`src/rtl/lcd_pkg.sv`:
```
// Shared definitions for the HD44780 write controller: FSM states, field
// positions inside the LSU LCD register, and the slow-command decode.
package lcd_pkg;

    typedef enum logic [2:0] {
        IDLE,
        SETUP,
        PULSE,
        HOLD,
        WAIT
    } lcd_state_e;

    localparam int ON_BIT   = 31;
    localparam int BL_BIT   = 30;
    localparam int CLR_BIT  = 11;
    localparam int GO_BIT   = 10;
    localparam int RS_BIT   = 9;
    localparam int DATA_MSB = 7;

    // Clear display and return home both take the long execution time.
    localparam logic [7:0] CMD_CLEAR    = 8'h01;
    localparam logic [7:0] CMD_HOME     = 8'h02;
    localparam logic [7:0] CMD_HOME_ALT = 8'h03;

    function automatic logic is_clr_cmd(input logic rs, input logic [7:0] data);
        return !rs && (data == CMD_CLEAR || data == CMD_HOME || data == CMD_HOME_ALT);
    endfunction

endpackage

```
`src/rtl/lcd_delay_cnt.sv`:
```
// Loadable down-counter used for every LCD timing interval; it parks at zero
// and the zero flag tells the FSM the current interval has elapsed.
module lcd_delay_cnt #(
    parameter int W = 18
) (
    input  logic         clk,
    input  logic         rst_n,
    input  logic         load,
    input  logic [W-1:0] load_val,
    output logic         zero
);

    logic [W-1:0] cnt;

    always_ff @(posedge clk or negedge rst_n) begin
        if (!rst_n) begin
            cnt <= '0;
        end else if (load) begin
            cnt <= load_val;
        end else if (cnt != '0) begin
            cnt <= cnt - 1'b1;
        end
    end

    assign zero = (cnt == '0);

endmodule

```
`src/rtl/lsu_lcd_ctrl.sv`:
```
// Turns LSU LCD register writes into HD44780 write cycles with setup, enable
// pulse, hold and per-command execution delay; reports busy/done/overrun.
module lsu_lcd_ctrl
    import lcd_pkg::*;
#(
    parameter int unsigned T_AS_CYC   = 4,
    parameter int unsigned T_EN_CYC   = 12,
    parameter int unsigned T_AH_CYC   = 4,
    parameter int unsigned T_EXEC_CYC = 2500,
    parameter int unsigned T_CLR_CYC  = 82000
) (
    input  logic        clk_i,
    input  logic        rst_ni,
    input  logic [31:0] lcd_i,
    output logic        lcd_on,
    output logic        lcd_blon,
    output logic        lcd_rs,
    output logic        lcd_rw,
    output logic        lcd_en,
    output logic [7:0]  lcd_data,
    output logic        busy_o,
    output logic        done_o,
    output logic        ovr_o
);

    localparam int CNT_W = $clog2(T_CLR_CYC) + 1;
    localparam logic [CNT_W-1:0] AS_LOAD   = CNT_W'(T_AS_CYC - 1);
    localparam logic [CNT_W-1:0] EN_LOAD   = CNT_W'(T_EN_CYC - 1);
    localparam logic [CNT_W-1:0] AH_LOAD   = CNT_W'(T_AH_CYC - 1);
    localparam logic [CNT_W-1:0] EXEC_LOAD = CNT_W'(T_EXEC_CYC - 1);
    localparam logic [CNT_W-1:0] CLR_LOAD  = CNT_W'(T_CLR_CYC - 1);

    lcd_state_e       state;
    logic             go_q;
    logic             start;
    logic             is_clr;
    logic             cnt_load;
    logic [CNT_W-1:0] cnt_val;
    logic             cnt_zero;
    logic             unused_bits;

    assign unused_bits = ^{lcd_i[29:12], lcd_i[8]};
    assign lcd_rw      = 1'b0;
    assign start       = lcd_i[GO_BIT] && !go_q;

    always_ff @(posedge clk_i or negedge rst_ni) begin
        if (!rst_ni) begin
            go_q     <= 1'b0;
            lcd_on   <= 1'b0;
            lcd_blon <= 1'b0;
        end else begin
            go_q     <= lcd_i[GO_BIT];
            lcd_on   <= lcd_i[ON_BIT];
            lcd_blon <= lcd_i[BL_BIT];
        end
    end

    // Every load is issued when the counter has reached zero (or is idle at zero).
    always_comb begin
        cnt_load = 1'b0;
        cnt_val  = '0;
        case (state)
            IDLE:  if (start)    begin cnt_load = 1'b1; cnt_val = AS_LOAD; end
            SETUP: if (cnt_zero) begin cnt_load = 1'b1; cnt_val = EN_LOAD; end
            PULSE: if (cnt_zero) begin cnt_load = 1'b1; cnt_val = AH_LOAD; end
            HOLD:  if (cnt_zero) begin
                cnt_load = 1'b1;
                cnt_val  = is_clr ? CLR_LOAD : EXEC_LOAD;
            end
            default: ;
        endcase
    end

    lcd_delay_cnt #(.W(CNT_W)) u_delay_cnt (
        .clk      (clk_i),
        .rst_n    (rst_ni),
        .load     (cnt_load),
        .load_val (cnt_val),
        .zero     (cnt_zero)
    );

    always_ff @(posedge clk_i or negedge rst_ni) begin
        if (!rst_ni) begin
            state    <= IDLE;
            lcd_rs   <= 1'b0;
            lcd_data <= 8'h00;
            lcd_en   <= 1'b0;
            busy_o   <= 1'b0;
            done_o   <= 1'b0;
            ovr_o    <= 1'b0;
            is_clr   <= 1'b0;
        end else begin
            done_o <= 1'b0;
            // A dropped start outranks a simultaneous software clear.
            if (start && state != IDLE) begin
                ovr_o <= 1'b1;
            end else if (lcd_i[CLR_BIT]) begin
                ovr_o <= 1'b0;
            end
            case (state)
                IDLE: begin
                    if (start) begin
                        lcd_rs   <= lcd_i[RS_BIT];
                        lcd_data <= lcd_i[DATA_MSB:0];
                        is_clr   <= is_clr_cmd(lcd_i[RS_BIT], lcd_i[DATA_MSB:0]);
                        busy_o   <= 1'b1;
                        state    <= SETUP;
                    end
                end
                SETUP: begin
                    if (cnt_zero) begin
                        lcd_en <= 1'b1;
                        state  <= PULSE;
                    end
                end
                PULSE: begin
                    if (cnt_zero) begin
                        lcd_en <= 1'b0;
                        state  <= HOLD;
                    end
                end
                HOLD: begin
                    if (cnt_zero) begin
                        state <= WAIT;
                    end
                end
                WAIT: begin
                    if (cnt_zero) begin
                        busy_o <= 1'b0;
                        done_o <= 1'b1;
                        state  <= IDLE;
                    end
                end
                default: state <= IDLE;
            endcase
        end
    end

endmodule
```
`config.mk`:
```
export PLATFORM = asap7
export DESIGN_NAME = lsu_lcd_ctrl
export DESIGN_NICKNAME = d
export VERILOG_FILES = /design/src/rtl/lcd_pkg.sv /design/src/rtl/lcd_delay_cnt.sv /design/src/rtl/lsu_lcd_ctrl.sv
export SDC_FILE = /design/constraint.sdc
export NUM_CORES = 1
export LEC_CHECK = 0
export ABC_AREA = 1
export BUFFER_PORTS_ARGS = -buffer_cell BUFx2_ASAP7_75t_R
export CORE_ASPECT_RATIO = 0.9
export CORE_UTILIZATION = 47
export CORNER = WC
export DETAILED_ROUTE_END_ITERATION = 16
export PLACE_DENSITY = 0.85
export SETUP_SLACK_MARGIN = 10.0
export SKIP_LAST_GASP = 1
export SLEW_MARGIN = 20
export SYNTH_ARGS = -nofsm -noshare
export SYNTH_HDL_FRONTEND = slang
export SYNTH_SLANG_ARGS = --single-unit
```
`constraint.sdc`:
```
# times in ps, capacitances in fF
create_clock -name clk_i -period 400 [get_ports clk_i]
set_input_delay 40 -clock clk_i [delete_from_list [all_inputs] [get_ports clk_i]]
set_output_delay 40 -clock clk_i [all_outputs]
set_load 0.5 [all_outputs]
```
; Yosys cells after proc, flatten, opt, wreduce, memory -nomap -nowiden
; Cells that the tools add are included.
[word_totals]
regBits = 38
input_bits = 34
out_inout_bits = 16
wordCells = 70
[classes]
add_sub_neg = 1
n_eq_ne = 12
n_mux = 25
n_reduce_logical = 20
[ops]
columns = op, n
row1 = one-hot mux 17 bit (4 select lines), 1
row2 = 2-to-1 mux 18 bit, 2
row3 = 2-to-1 mux 17 bit, 2
row4 = zero test 18 bit, 1
row5 = nonzero test 18 bit, 1
row6 = subtractor 18 x 1 -> 18 bit (second input constant), 1
row7 = == test 8 x 2 -> 1 bit (second input constant), 2
row8 = 2-to-1 mux 3 bit, 5
row9 = one-hot mux 3 bit (5 select lines), 1
row10 = != test 2 bit (second input constant), 5
row11 = == test 8 x 1 -> 1 bit (second input constant), 1
row12 = 2-to-1 mux 1 bit, 8
row13 = nonzero test 2 bit, 4
row14 = == test 3 x 2 -> 1 bit (second input constant), 2
row15 = one-hot mux 1 bit (2 select lines), 3
row16 = AND reduction 3 bit, 2
row17 = AND reduction 5 bit, 1
row18 = 2-to-1 mux 2 bit, 2
row19 = 2-to-1 mux 4 bit, 1
row20 = == test 3 x 1 -> 1 bit (second input constant), 1
row21 = == test 3 bit (second input constant), 1
row22 = logical AND 1 bit, 3
row23 = zero test 3 bit, 1
row24 = nonzero test 3 bit, 1
row25 = other kinds (4), 6

; Longest topological paths before layout
; Gate-level depths: netlist (run 1).
[logic_depth]
word_depth = 5
mapped_depth = 9
depth_no_buf = 8

; Cells and area by module
; A second synthesis (run 1) with hierarchy kept.
[hier_totals]
cells_unflattened = 253
hier_area_um2 = 34.875
[by_module_without_submodules]
columns = module, instances, cells_per_inst, area_each_um2, seq_area_each_um2
row1 = lcd_delay_cnt, 1, 139, 19.114, 6.823
row2 = lsu_lcd_ctrl, 1, 114, 15.761, 7.582

; Worst setup path after synthesis (run 1)
; Ideal clock, no wire load.
[synth_path]
path_kind = register to register
startpoint = reg u_delay_cnt.cnt[0]
endpoint = reg u_delay_cnt.cnt[2]
setup_time_ps = 37.9
arrival_ps = 393.5
required_ps = 362.1
path_slack_ps = -31.3
path_stages_with_launch = 10
n_path_buf = 1
synth_period_minus_slack_ps = 431.3
cell_sequence = DFFASRHQNx1 NAND2x2 NOR2x2 NAND2x2 NOR2x2 AND2x4 AOI21x1 BUFx6f OAI21x1 AOI21x1
[synth_between]
elab_chain_len = 4
word_cells_on_any_way = 10
cone_classes = 1 x add/sub / 6 x mux / 3 x reduce/logical
[synth_rtl]
columns = element, line_no
row1 = from (decl), lcd_delay_cnt.sv:13  ; logic [W-1:0] cnt;
row2 = from (signal assigned), lcd_delay_cnt.sv:19  ; cnt <= load_val;
row3 = from (signal assigned), lcd_delay_cnt.sv:21  ; cnt <= cnt - 1'b1;
row4 = branches (longest 4 deep; another with subtractor 18 x 1 -> 18 bit), -
; Parallel ways; which one is timed is not known. The select of a mux whose other input is x is not followed.
; A chain may end at the register's enable or synchronous reset.

; Final worst setup path (run 1)
[layout_path]
startpoint = reg u_delay_cnt.cnt[12]
endpoint = reg u_delay_cnt.cnt[14]
; The elaborated chain is that of the path after synthesis.

==> results of run 1 <==
final timing paths:
path / depth (start not counted) / start / endpoint
min: 4 / lcd_i[11] / ovr_o$_DFFE_PN0P_
min reg2reg: 1 / u_delay_cnt.cnt[17]$_DFFE_PN0P_ / u_delay_cnt.cnt[17]$_DFFE_PN0P_
max reg2reg: 9 / u_delay_cnt.cnt[12]$_DFFE_PN0P_ / u_delay_cnt.cnt[14]$_DFFE_PN0P_
min in group asynchronous: 4 / rst_ni / u_delay_cnt.cnt[5]$_DFFE_PN0P_
max: 9 / u_delay_cnt.cnt[12]$_DFFE_PN0P_ / u_delay_cnt.cnt[14]$_DFFE_PN0P_
max in group asynchronous: 6 / rst_ni / lcd_data[2]$_DFFE_PN0P_
worst max-delay path: stages (launching register included):
cell and delay, ps:
DFFASRHQNx1 118, NAND2x2 29, NOR2x1 26, NAND2x1 30, NOR2x2 29, AND2x4 36
AOI21x1 36, BUFx6f 42, OAI21x1 19, AOI21x1 19
placed cells by master, fill, tap and decap left out:
master / instances
BUFx10: 1
NOR3x1: 3
BUFx2: 83
AOI21x1: 17
NOR2x1: 20
DFFASRHQNx1: 38
XNOR2x2: 4
AND2x4: 1
OA211x2: 2
OA21x2: 1
AND3x4: 2
OAI21x1: 6
NAND2x2: 4
AO32x1: 2
BUFx8: 1
NAND3x1: 4
AO21x1: 17
OR3x1: 2
NAND2x1: 19
AOI211x1: 2
TIELOx1: 1
NOR2x2: 2
AND4x1: 3
BUFx3: 4
INVx2: 1
TIEHIx1: 38
XOR2x2: 3
AND3x1: 6
BUFx6f: 9
INVx1: 38
AND2x2: 8
routing by layer:
layer / track usage [%] / share of wire [%]
M2: 14.2 / 37
M3: 14.6 / 52
M4: 3.53 / 9.9
M5: 1.82 / 1.4
M6: 0 / 0
M7: 0 / 0
power groups by stage:
stage          combinational [mW]  clock (mW)  sequential, mW
2_1_floorplan               0.155           0           0.141
3_3_place_gp                0.214           0           0.135
3_5_place_dp                0.217           0           0.136
4_1_cts                     0.225      0.0550           0.134
5_1_grt                     0.238      0.0579           0.135
6_report                    0.228      0.0544           0.133
kinds of logic after synthesis:
| kind of cell | synth area share, % |
|---|---|
| xor gates and xnor gates | 3.65 |
| buffers and inverters | 8.05 |
| DFF | 46.8 |
| other | 0.284 |
| AOI/OAI and AO/OA | 16.5 |
| and+or+nand+nor | 24.7 |
state kept, by name (all words and copies together), names as in the netlist:
name,cells
u_delay_cnt.cnt,18
lcd_data,8
state,3
busy_o,1
done_o,1
go_q,1
is_clr,1
lcd_blon,1
lcd_en,1
lcd_on,1
lcd_rs,1
ovr_o,1
final cells by class:
| class | count | area share (%) |
|---|---|---|
| Timing Repair Buffer | 90 | 17.6 |
| Clock buffer | 8 | 1.97 |
| Multi-Input combinational cell | 128 | 33.5 |
| Sequential cell | 38 | 34.8 |
| Tap cell | 56 | 3.94 |
| Tie cell | 39 | 4.12 |
| Inverter | 39 | 4.15 |
repair_timing:
item,4_1_cts,5_1_grt
gates resized for setup,3,3
pin swaps,10,7
setup buffers,4,1
hold buffers,10,5
endpoints found under the setup margin,22,21
endpoints found under the hold margin,7,21
==> impl_metrics.csv, run 1 <==
group,metric,value,unit
critical_path,cp-end-kind,"flip-flop",
grt,overflow,0,
routing,dr_total_vias,2219,
routing,drtAntennaViolNets,0,
placement,placed_cells,367,
critical_path,cp_data_required_time,450,ps
cells_and_area,final_core_util,64.6,%
power_and_ir_drop,sw_frac_of_total,37.4,%
yosys,syn_avg_cell_area,0.143,µm²
sta,timing.final.crit_share,104,%
placement,dp_slack,-19.0,ps
cells_and_area,fin_area,41.4,µm²
critical_path,startpoint_type,"flip-flop",
sta,fin_hold_ws,9.09,ps
sta,final-hold-violation-count,0,
placement,place_area,38.5,µm²
cells_and_area,nets,375,
cts,cts.sinks,38,
critical_path,critPathMaxFanout,5,
floorplanning,core_area,64.1,µm²
floorplanning,die-area,102,µm²
outcome,outcome,"finished, violations left",
grt,grt_max_degree,39,
critical_path,crit_arrival,465,ps
yosys,synth-seq-cells,38,
yosys,synth_common_cells,"38 x DFFASRHQNx1, 38 x INVx1, 20 x NAND2x1, 20 x NOR2x1",
floorplanning,initial_utilization,48.0,%
placement,hpwl,419,µm
placement,place_congestion,0.534,
yosys,syn_inst,216,
outcome,violations,"negative setup slack",
sta,max_freq,2410,MHz
power_and_ir_drop,seqPwrFrac,32.1,%
floorplanning,fp.dieW,10.5,µm
sta,slew_viol_final,0,
power_and_ir_drop,peakVddDrop,0.00264,V
sta,slew-limit-headroom,79.0,%
yosys,yosysWarnings,1,
sta,setup_viol,18,
critical_path,rrSetupSlack,-16,ps
yosys,synth.area.top_cells,"DFFASRHQNx1 47%, AOI21x1 6.4%, NAND2x1 5.7%",
routing,drt_iter0_drc,40,
cells_and_area,drive_gt1_share,36.8,%
routing,avgRoutedWirePerCell,1.41,µm
sta,timing.final.ws_setup,-15.8,ps
cells_and_area,n_antenna_cell,0,
cells_and_area,multi_input_comb_area,13.9,µm²
cells_and_area,fin_cells,398,
power_and_ir_drop,intPower,0.260,mW
sta,fin_setup_tns,-179,ps
power_and_ir_drop,power.switching,0.155,mW
cells_and_area,fillers,314,
routing,dr_wl_m3,291,µm
cts,clk_path_buf_depth,2,
power_and_ir_drop,clockPowerShare,13.1,%
grt,grt_pass1_vias,2096,
yosys,synth_cell_types,29,
yosys,synthArstFlopShare,100,%
grt,track_usage,7.02,%
critical_path,timing_worst_setup_path_type,"reg -> reg",
power_and_ir_drop,comb_power_share,54.8,%
yosys,synth_ff_type,"DFFASRHQNx1",
sta,worstMarginPinSlew,67.2,ps
routing,drc,0,
yosys,ys_seq_area_share,46.8,%
yosys,yosys.area.top_type,"DFFASRHQNx1",
cts,cts_tree,"done",
cells_and_area,area_growth,34.6,%
floorplanning,boundaryPins,50,
yosys,synth_area,30.8,µm²
hold_path,hold_class,"in -> reg",
routing,wl,563,µm
sta,fin_crit,416,ps
routing,route.m4.wl,56,µm
routing,drt-m2-wl,206,µm
routing,vias_per_cell,5.58,
routing,dr.pass1.iters,4,
cts,clk_latency,79,ps
grt,grt_first_pass_wirelength,908,µm
cts,clk_pin_slew_worst_paths,54,ps
cells_and_area,regArea,14.4,µm²
cts,htree_levels,2,
sta,clock-skew-final,8.28,ps
cts,cts_buffers,5,
sta,rsz0062_at_grt,"yes",
power_and_ir_drop,p_leak,441,nW
placement,portBuffers,29,
cts,root_buffer,"BUFx2",
floorplanning,num_rows,28,
floorplanning,fp.dieH,9.68,µm
power_and_ir_drop,p_total,0.416,mW
yosys,synth_top_area_share,46.8,%
power_and_ir_drop,power_density,10000,nW/µm²
job,maxCapViolations,0,
No activity file was read; power rests on OpenSTA's default activity.
==> run 2, diff against run 1 <==
PLACE_DENSITY = 0.84   (was 0.85)
SYNTH_HIERARCHICAL = 1   (was unset)
SYNTH_MINIMUM_KEEP_SIZE = 0   (was unset)
==> impl_metrics.csv, run 2 <==
group,metric,value,unit
sta,worstMarginPinSlew,142,ps
critical_path,slowest_delay,111,ps
placement,place_congestion,0.546,
power_and_ir_drop,peakVddDrop,0.00285,V
power_and_ir_drop,power_density,9320,nW/µm²
sta,setup_viol,24,
hold_path,hold_class,"in -> reg",
routing,avgRoutedWirePerCell,1.32,µm
critical_path,cp-end-kind,"flip-flop",
floorplanning,initial_utilization,49.4,%
grt,track_usage,7.34,%
critical_path,crit_arrival,552,ps
cts,clk_pin_slew_worst_paths,63,ps
grt,grt_pass1_vias,2588,
yosys,synth_area,34.9,µm²
placement,placed_cells,425,
critical_path,crit_chain,"NAND2x1 > NOR2x1 > NAND2x1 > NOR2x2 > NAND3x2 > INVx2 > AND2x2 > AO21x2 > INVx4 > OA21x2 > AO21x1 > OA21x2",
cells_and_area,n_antenna_cell,0,
cts,cts_buffers,5,
yosys,yosys.area.top_type,"DFFASRHQNx1",
cts,clk_path_buf_depth,2,
yosys,ys_seq_area_share,41.3,%
sta,rsz0062_at_grt,"yes",
yosys,yosysWarnings,33,
cells_and_area,nets,447,
routing,drt_iter0_drc,31,
yosys,synth_comb_area_leader,"simple AND/OR/NAND/NOR gates",
sta,final-hold-violation-count,0,
placement,portBuffers,29,
yosys,syn_avg_cell_area,0.138,µm²
yosys,synth-seq-cells,38,
cts,clk_latency,82,ps
yosys,synth_ff_type,"DFFASRHQNx1",
routing,vias_per_cell,5.37,
routing,drtAntennaViolNets,0,
placement,hpwl,482,µm
critical_path,startpoint_type,"flip-flop",
job,maxCapViolations,0,
sta,max_freq,2020,MHz
yosys,yosysMostFrequentCell,"DFFASRHQNx1",
critical_path,cp_data_required_time,456,ps
cells_and_area,top_register,"u_delay_cnt/cnt",
yosys,synth.area.top_cells,"DFFASRHQNx1 41%, NOR2x1 8.5%, NAND2x1 8.0%",
yosys,synth_common_cells,"38 x DFFASRHQNx1, 36 x INVx1, 34 x NOR2x1",
cts,htree_levels,2,
critical_path,critPathMaxFanout,8,
placement,dp_slack,-94.1,ps
yosys,synth_top_area_share,41.3,%
outcome,outcome,"finished, violations left",
sta,slew_viol_final,0,
outcome,violations,"negative setup slack",
critical_path,cpMaxStageDelayCell,"DFFASRHQNx1",
critical_path,path_delay_family,"simple AND/OR/NAND/NOR gates",
critical_path,crit_buf_inv,2,
routing,drc,0,
yosys,synth_cell_types,33,
grt,grt_max_degree,21,
sta,clock-skew-final,8.88,ps
sta,slew-limit-headroom,55.7,%
sta,fin_crit,496,ps
power_and_ir_drop,p_leak,523,nW
cells_and_area,drive_gt1_share,44.4,%
grt,overflow,0,
sta,timing.final.ws_setup,-95.8,ps
routing,dr.pass1.iters,3,
floorplanning,fp.dieW,11.1,µm
sta,timing.final.crit_share,124,%
floorplanning,num_rows,29,
yosys,syn_inst,253,
cts,cts_tree,"done",
cts,cts.sinks,38,
yosys,synth_xor_area_share,2.76,%
cells_and_area,area_growth,36.5,%
cells_and_area,final_cell_mix,"108 x BUFx2, 38 x DFFASRHQNx1, 38 x TIEHIx1, 33 x INVx1, 33 x NOR2x1",
cells_and_area,top_regs,"u_delay_cnt/cnt: 18 flops, lcd_data: 8 flops, state: 3 flops",
critical_path,timing_worst_setup_path_type,"reg -> reg",
cells_and_area,final_common_cell,"BUFx2",
floorplanning,core_area,70.6,µm²
cells_and_area,fillers,339,
routing,dr_total_vias,2534,
cells_and_area,fin_cells,472,
cells_and_area,largest_reg_flops,18,
yosys,yosys.area_share.simple,29.0,%
floorplanning,fp.dieH,10.2,µm
cells_and_area,final_core_util,67.4,%
yosys,synthArstFlopShare,100,%
grt,grt_first_pass_wirelength,1090,µm
floorplanning,die-area,113,µm²
floorplanning,boundaryPins,50,
cells_and_area,regArea,14.4,µm²
yosys,synth_fa_ha_area_share,0.376,%
cts,root_buffer,"BUFx2",
routing,wl,621,µm
yosys,synth_compound_area_share,17.0,%
cells_and_area,multi_input_comb_area,17.3,µm²
-- run 2: cell count changes in the layout (fill, tap and decap cells not counted), moves of 8 or more --
cell     delta
NOR2x1     +13
AO21x2      +8
NAND2x1    +12
TIELOx1     +8
OA21x2     +10
BUFx2      +25
-- run 2: routing by layer --
layer	vias to the layer above	wire length (µm)	part of all wire [%]	global-route usage (%)
M1	1051	-	-	-
M4	16	53	8.5	2.86
M7	-	0	0	0
M3	111	323	52	16.2
M5	0	11	1.8	1.27
M2	1356	232	37	15.2
M6	0	0	0	0
-- run 2: worst paths after layout --
| check | cells after the start | slack [ps] | start | endpoint |
|---|---|---|---|---|
| hold / removal | 3 | 8 | lcd_i[2] | lcd_data[2]$_DFFE_PN0P_ |
| min in group asynchronous | 4 | 11 | rst_ni | u_delay_cnt/cnt[2]$_DFFE_PN0P_ |
| setup reg to reg | 12 | -96 | u_delay_cnt/cnt[8]$_DFFE_PN0P_ | u_delay_cnt/cnt[2]$_DFFE_PN0P_ |
| max in group asynchronous | 5 | 318 | rst_ni | lcd_rs$_DFFE_PN0P_ |
| hold reg to reg | 1 | 84 | ovr_o$_DFFE_PN0P_ | ovr_o$_DFFE_PN0P_ |
| setup / recovery | 12 | -96 | u_delay_cnt/cnt[8]$_DFFE_PN0P_ | u_delay_cnt/cnt[2]$_DFFE_PN0P_ |
-- run 2: repair_timing --
item / 4_1_cts / 5_1_grt
pin swaps: 9 / 11
hold endpoints to repair: 28 / 2
gates resized for setup: 8 / 4
hold buffers: 22 / 2
setup buffers: 7 / 9
setup endpoints to repair: 24 / 25
-- run 2: where the power goes --
group	internal [mW]	leakage, nW	total [mW]	switching [mW]
Sequential	0.125	86.4	0.151	0.0261
Clock	0.0133	8.60	0.0457	0.0324
Combinational	0.132	428	0.247	0.114
-- run 2: final cells by class --
cell class              count  area share, %
clock inverters             3          0.521
repair buffers            122           20.7
multi-input cells         162           36.3
inverters                  37           3.61
clock buffers               5          0.766
well taps                  58           3.55
flip-flops and latches     38           30.3
tie cells                  47           4.32
-- run 2: worst min-delay path: cells and delay by family --
kind	cells	cell delay [ps]
AO/OA/AOI/OAI	1	30
buffers and inverters	2	51
-- run 2: logic make-up (layout without fill, tap and decap cells) --
kind of cell / count (synthesis) / count (layout)
simple gates: 99 / 99
compound gates: 56 / 56
buf+inv: 50 / 167
flops: 38 / 38
xor+xnor: 6 / 6
other cells: 3 / 47
fa+ha+maj: 1 / 1
-- run 2: stage by stage --
stage	TNS, ps	total power [mW]	hold WS [ps]	area, µm²
finish	-1763	0.444	7.63	47.6
global route	-2139	0.462	1.88	47.6
CTS	-1697	0.438	0.941	46.8
detailed placement	-1647	0.388	41.1	43.8
global placement	-1488	0.384	46.8	43.4
floorplan	-3449	0.327	11.8	37.3
==> run 3, diff against run 2 <==
ABC_AREA = unset   (was 1)
CORE_ASPECT_RATIO = 1.4   (was 0.9)
==> impl_metrics.csv, run 3 <==
group,metric,value,unit
outcome,outcome,"finished, violations left",
outcome,violations,"negative setup slack",
floorplanning,fp.dieH,11.9,µm
routing,dr.pass1.iters,4,
critical_path,timing_worst_setup_path_type,"reg -> reg",
yosys,synth.area.top_cells,"DFFASRHQNx1 44%, AND2x2 5.3%, INVx1 4.5%",
sta,timing.final.ws_setup,-106,ps
cells_and_area,nets,403,
yosys,synth_area,33.0,µm²
placement,portBuffers,29,
cells_and_area,final_core_util,67.1,%
yosys,yosys.area.top_type,"DFFASRHQNx1",
grt,grt_pass1_vias,2502,
critical_path,critPathMaxFanout,7,
cells_and_area,multi_input_comb_area,16.2,µm²
sta,fin_setup_tns,-1685,ps
yosys,syn_inst,222,
yosys,synth_comb_area_leader,"simple AND/OR/NAND/NOR gates",
grt,grt_max_degree,39,
yosys,yosysWarnings,33,
sta,max_freq,1980,MHz
critical_path,crit_arrival,561,ps
sta,timing.final.crit_share,126,%
routing,wl,686,µm
sta,setup_viol,23,
cells_and_area,n_antenna_cell,0,
cts,cts_tree,"done",
yosys,syn_avg_cell_area,0.149,µm²
placement,place_congestion,0.539,
floorplanning,initial_utilization,48.4,%
sta,worstMarginPinSlew,113,ps
critical_path,crit_start,"u_delay_cnt/cnt[2]$_DFFE_PN0P_",
sta,rsz0062_at_grt,"yes",
cts,clk_latency,84,ps
cells_and_area,final_cell_mix,"98 x BUFx2, 38 x DFFASRHQNx1, 38 x TIEHIx1, 31 x INVx1, 18 x AND2x2",
cells_and_area,fin_cells,442,
cells_and_area,largest_reg_flops,18,
sta,slew-limit-headroom,64.7,%
critical_path,rrSetupSlack,-106,ps
yosys,synth_compound_area_share,21.9,%
yosys,synth_fa_ha_area_share,0,%
cells_and_area,area_growth,38.6,%
power_and_ir_drop,peakVddDrop,0.00197,V
grt,grt_first_pass_wirelength,1110,µm
routing,avgRoutedWirePerCell,1.55,µm
critical_path,reg2reg_from,"u_delay_cnt/cnt[2]$_DFFE_PN0P_",
cells_and_area,drive_gt1_share,50.5,%
routing,dr_total_vias,2560,
cts,htree_levels,2,
critical_path,crit_end,"u_delay_cnt/cnt[12]$_DFFE_PN0P_",
cells_and_area,top_regs,"u_delay_cnt/cnt: 18 flops, lcd_data: 8 flops, state: 3 flops",
yosys,synth_top_area_share,43.6,%
yosys,synth-seq-cells,38,
routing,drtAntennaViolNets,0,
cts,root_buffer,"BUFx2",
floorplanning,boundaryPins,50,
routing,drt_iter0_drc,18,
critical_path,r2r_cells,10,
cts,cts.sinks,38,
hold_path,hold_class,"in -> reg",
yosys,ys_seq_area_share,43.6,%
yosys,synth_xor_area_share,1.94,%
sta,final-hold-violation-count,0,
yosys,yosys.area_share.simple,24.0,%
routing,drc,0,
critical_path,r2r-end,"u_delay_cnt/cnt[12]$_DFFE_PN0P_",
cts,clk_path_buf_depth,2,
critical_path,cp-end-kind,"flip-flop",
routing,vias_per_cell,5.79,
job,maxCapViolations,0,
power_and_ir_drop,p_leak,513,nW
placement,placed_cells,404,
cells_and_area,fillers,329,
yosys,synthArstFlopShare,100,%
floorplanning,core_area,68.2,µm²
yosys,synth_cell_types,42,
grt,track_usage,8.24,%
floorplanning,num_rows,36,
cts,cts_buffers,5,
critical_path,cp_data_required_time,456,ps
cts,clk_pin_slew_worst_paths,61,ps
yosys,yosysMostFrequentCell,"DFFASRHQNx1",
grt,overflow,0,
floorplanning,die-area,108,µm²
power_and_ir_drop,p_total,0.380,mW
cells_and_area,top_register,"u_delay_cnt/cnt",
cells_and_area,final_common_cell,"BUFx2",
yosys,synth_ff_type,"DFFASRHQNx1",
sta,slew_viol_final,0,
sta,fin_crit,506,ps
power_and_ir_drop,power_density,8290,nW/µm²
yosys,synth_common_cells,"38 x DFFASRHQNx1, 34 x INVx1, 20 x AND2x2",
critical_path,startpoint_type,"flip-flop",
cells_and_area,regArea,14.4,µm²
placement,hpwl,504,µm
floorplanning,fp.dieW,9.08,µm
sta,clock-skew-final,9.41,ps
run 3: where the power goes:
part / total [mW] / switching [mW] / internal (mW)
Clock: 0.0510 / 0.0318 / 0.0193
Sequential: 0.132 / 0.0180 / 0.114
Combinational: 0.196 / 0.0894 / 0.106
Total: 0.380 / 0.139 / 0.240
run 3: worst min-delay path by stage:
| stage | start | to | slack [ps] | cells after the start |
|---|---|---|---|---|
| 2_1_floorplan | rst_ni | busy_o$_DFFE_PN0P_ | 12 | 0 |
| 3_3_place_gp | lcd_i[30] | lcd_blon$_DFF_PN0_ | 47 | 1 |
| 3_5_place_dp | lcd_i[31] | lcd_on$_DFF_PN0_ | 47 | 1 |
| 4_1_cts | rst_ni | state[2]$_DFFE_PN0P_ | 0.8 | 1 |
| 5_1_grt | lcd_i[0] | lcd_data[0]$_DFFE_PN0P_ | 1 | 3 |
| 6_report | lcd_i[7] | lcd_data[7]$_DFFE_PN0P_ | 8 | 3 |
run 3: per-stage QoR:
step                      hold WS (ps)  worst slack, ps  instance area [µm²]
final                             7.62             -106                 45.8
after global routing              1.29             -119                 45.8
after CTS                        0.758             -101                 44.8
after detailed placement          46.9             -110                 42.0
after global placement            46.8             -102                 42.0
after floorplan                   11.8             -212                 35.3
run 3: metal layers:
layer	vias up	track usage, %	wire, µm
M7	-	0	0
M6	0	0	0
M5	0	2.16	18
M4	20	2.72	54
M3	133	19.6	397
M2	1391	15.1	216
M1	1016	-	-
run 3: cell type report:
| type | instances | share of cell area (%) |
|---|---|---|
| Multi-Input combinational cell | 134 | 35.4 |
| Sequential cell | 38 | 31.5 |
| Timing Repair Buffer | 108 | 18.9 |
| Tap cell | 72 | 4.59 |
| Tie cell | 47 | 4.49 |
| Inverter | 35 | 3.54 |
| Clock buffer | 6 | 1.18 |
| Clock inverter | 2 | 0.446 |
run 3: repair_timing:
action / in CTS / in global routing
hold buffers: 13 / 8
setup buffers: 5 / 4
pin swaps: 13 / 9
resized for setup: 20 / 3
hold endpoints to repair: 6 / 42
setup endpoints to repair: 23 / 24
run 3: cell families after synthesis:
group                     after synthesis
and+or+nand+nor                        74
AOI/OAI and AO/OA                      56
buffers and inverters                  47
DFF                                    38
xor gates and xnor gates                4
other                                   3
run 3: worst max-delay path, cell delays in order, from the launching register on:
cell and delay, ps:
DFFASRHQNx1 118, NAND3x2 23, OR3x2 57, OR3x1 52
INVx2 18, AND2x4 30, AO21x2 40, INVx4 23
NAND2x2 22, OR3x1 44, AND4x1 50
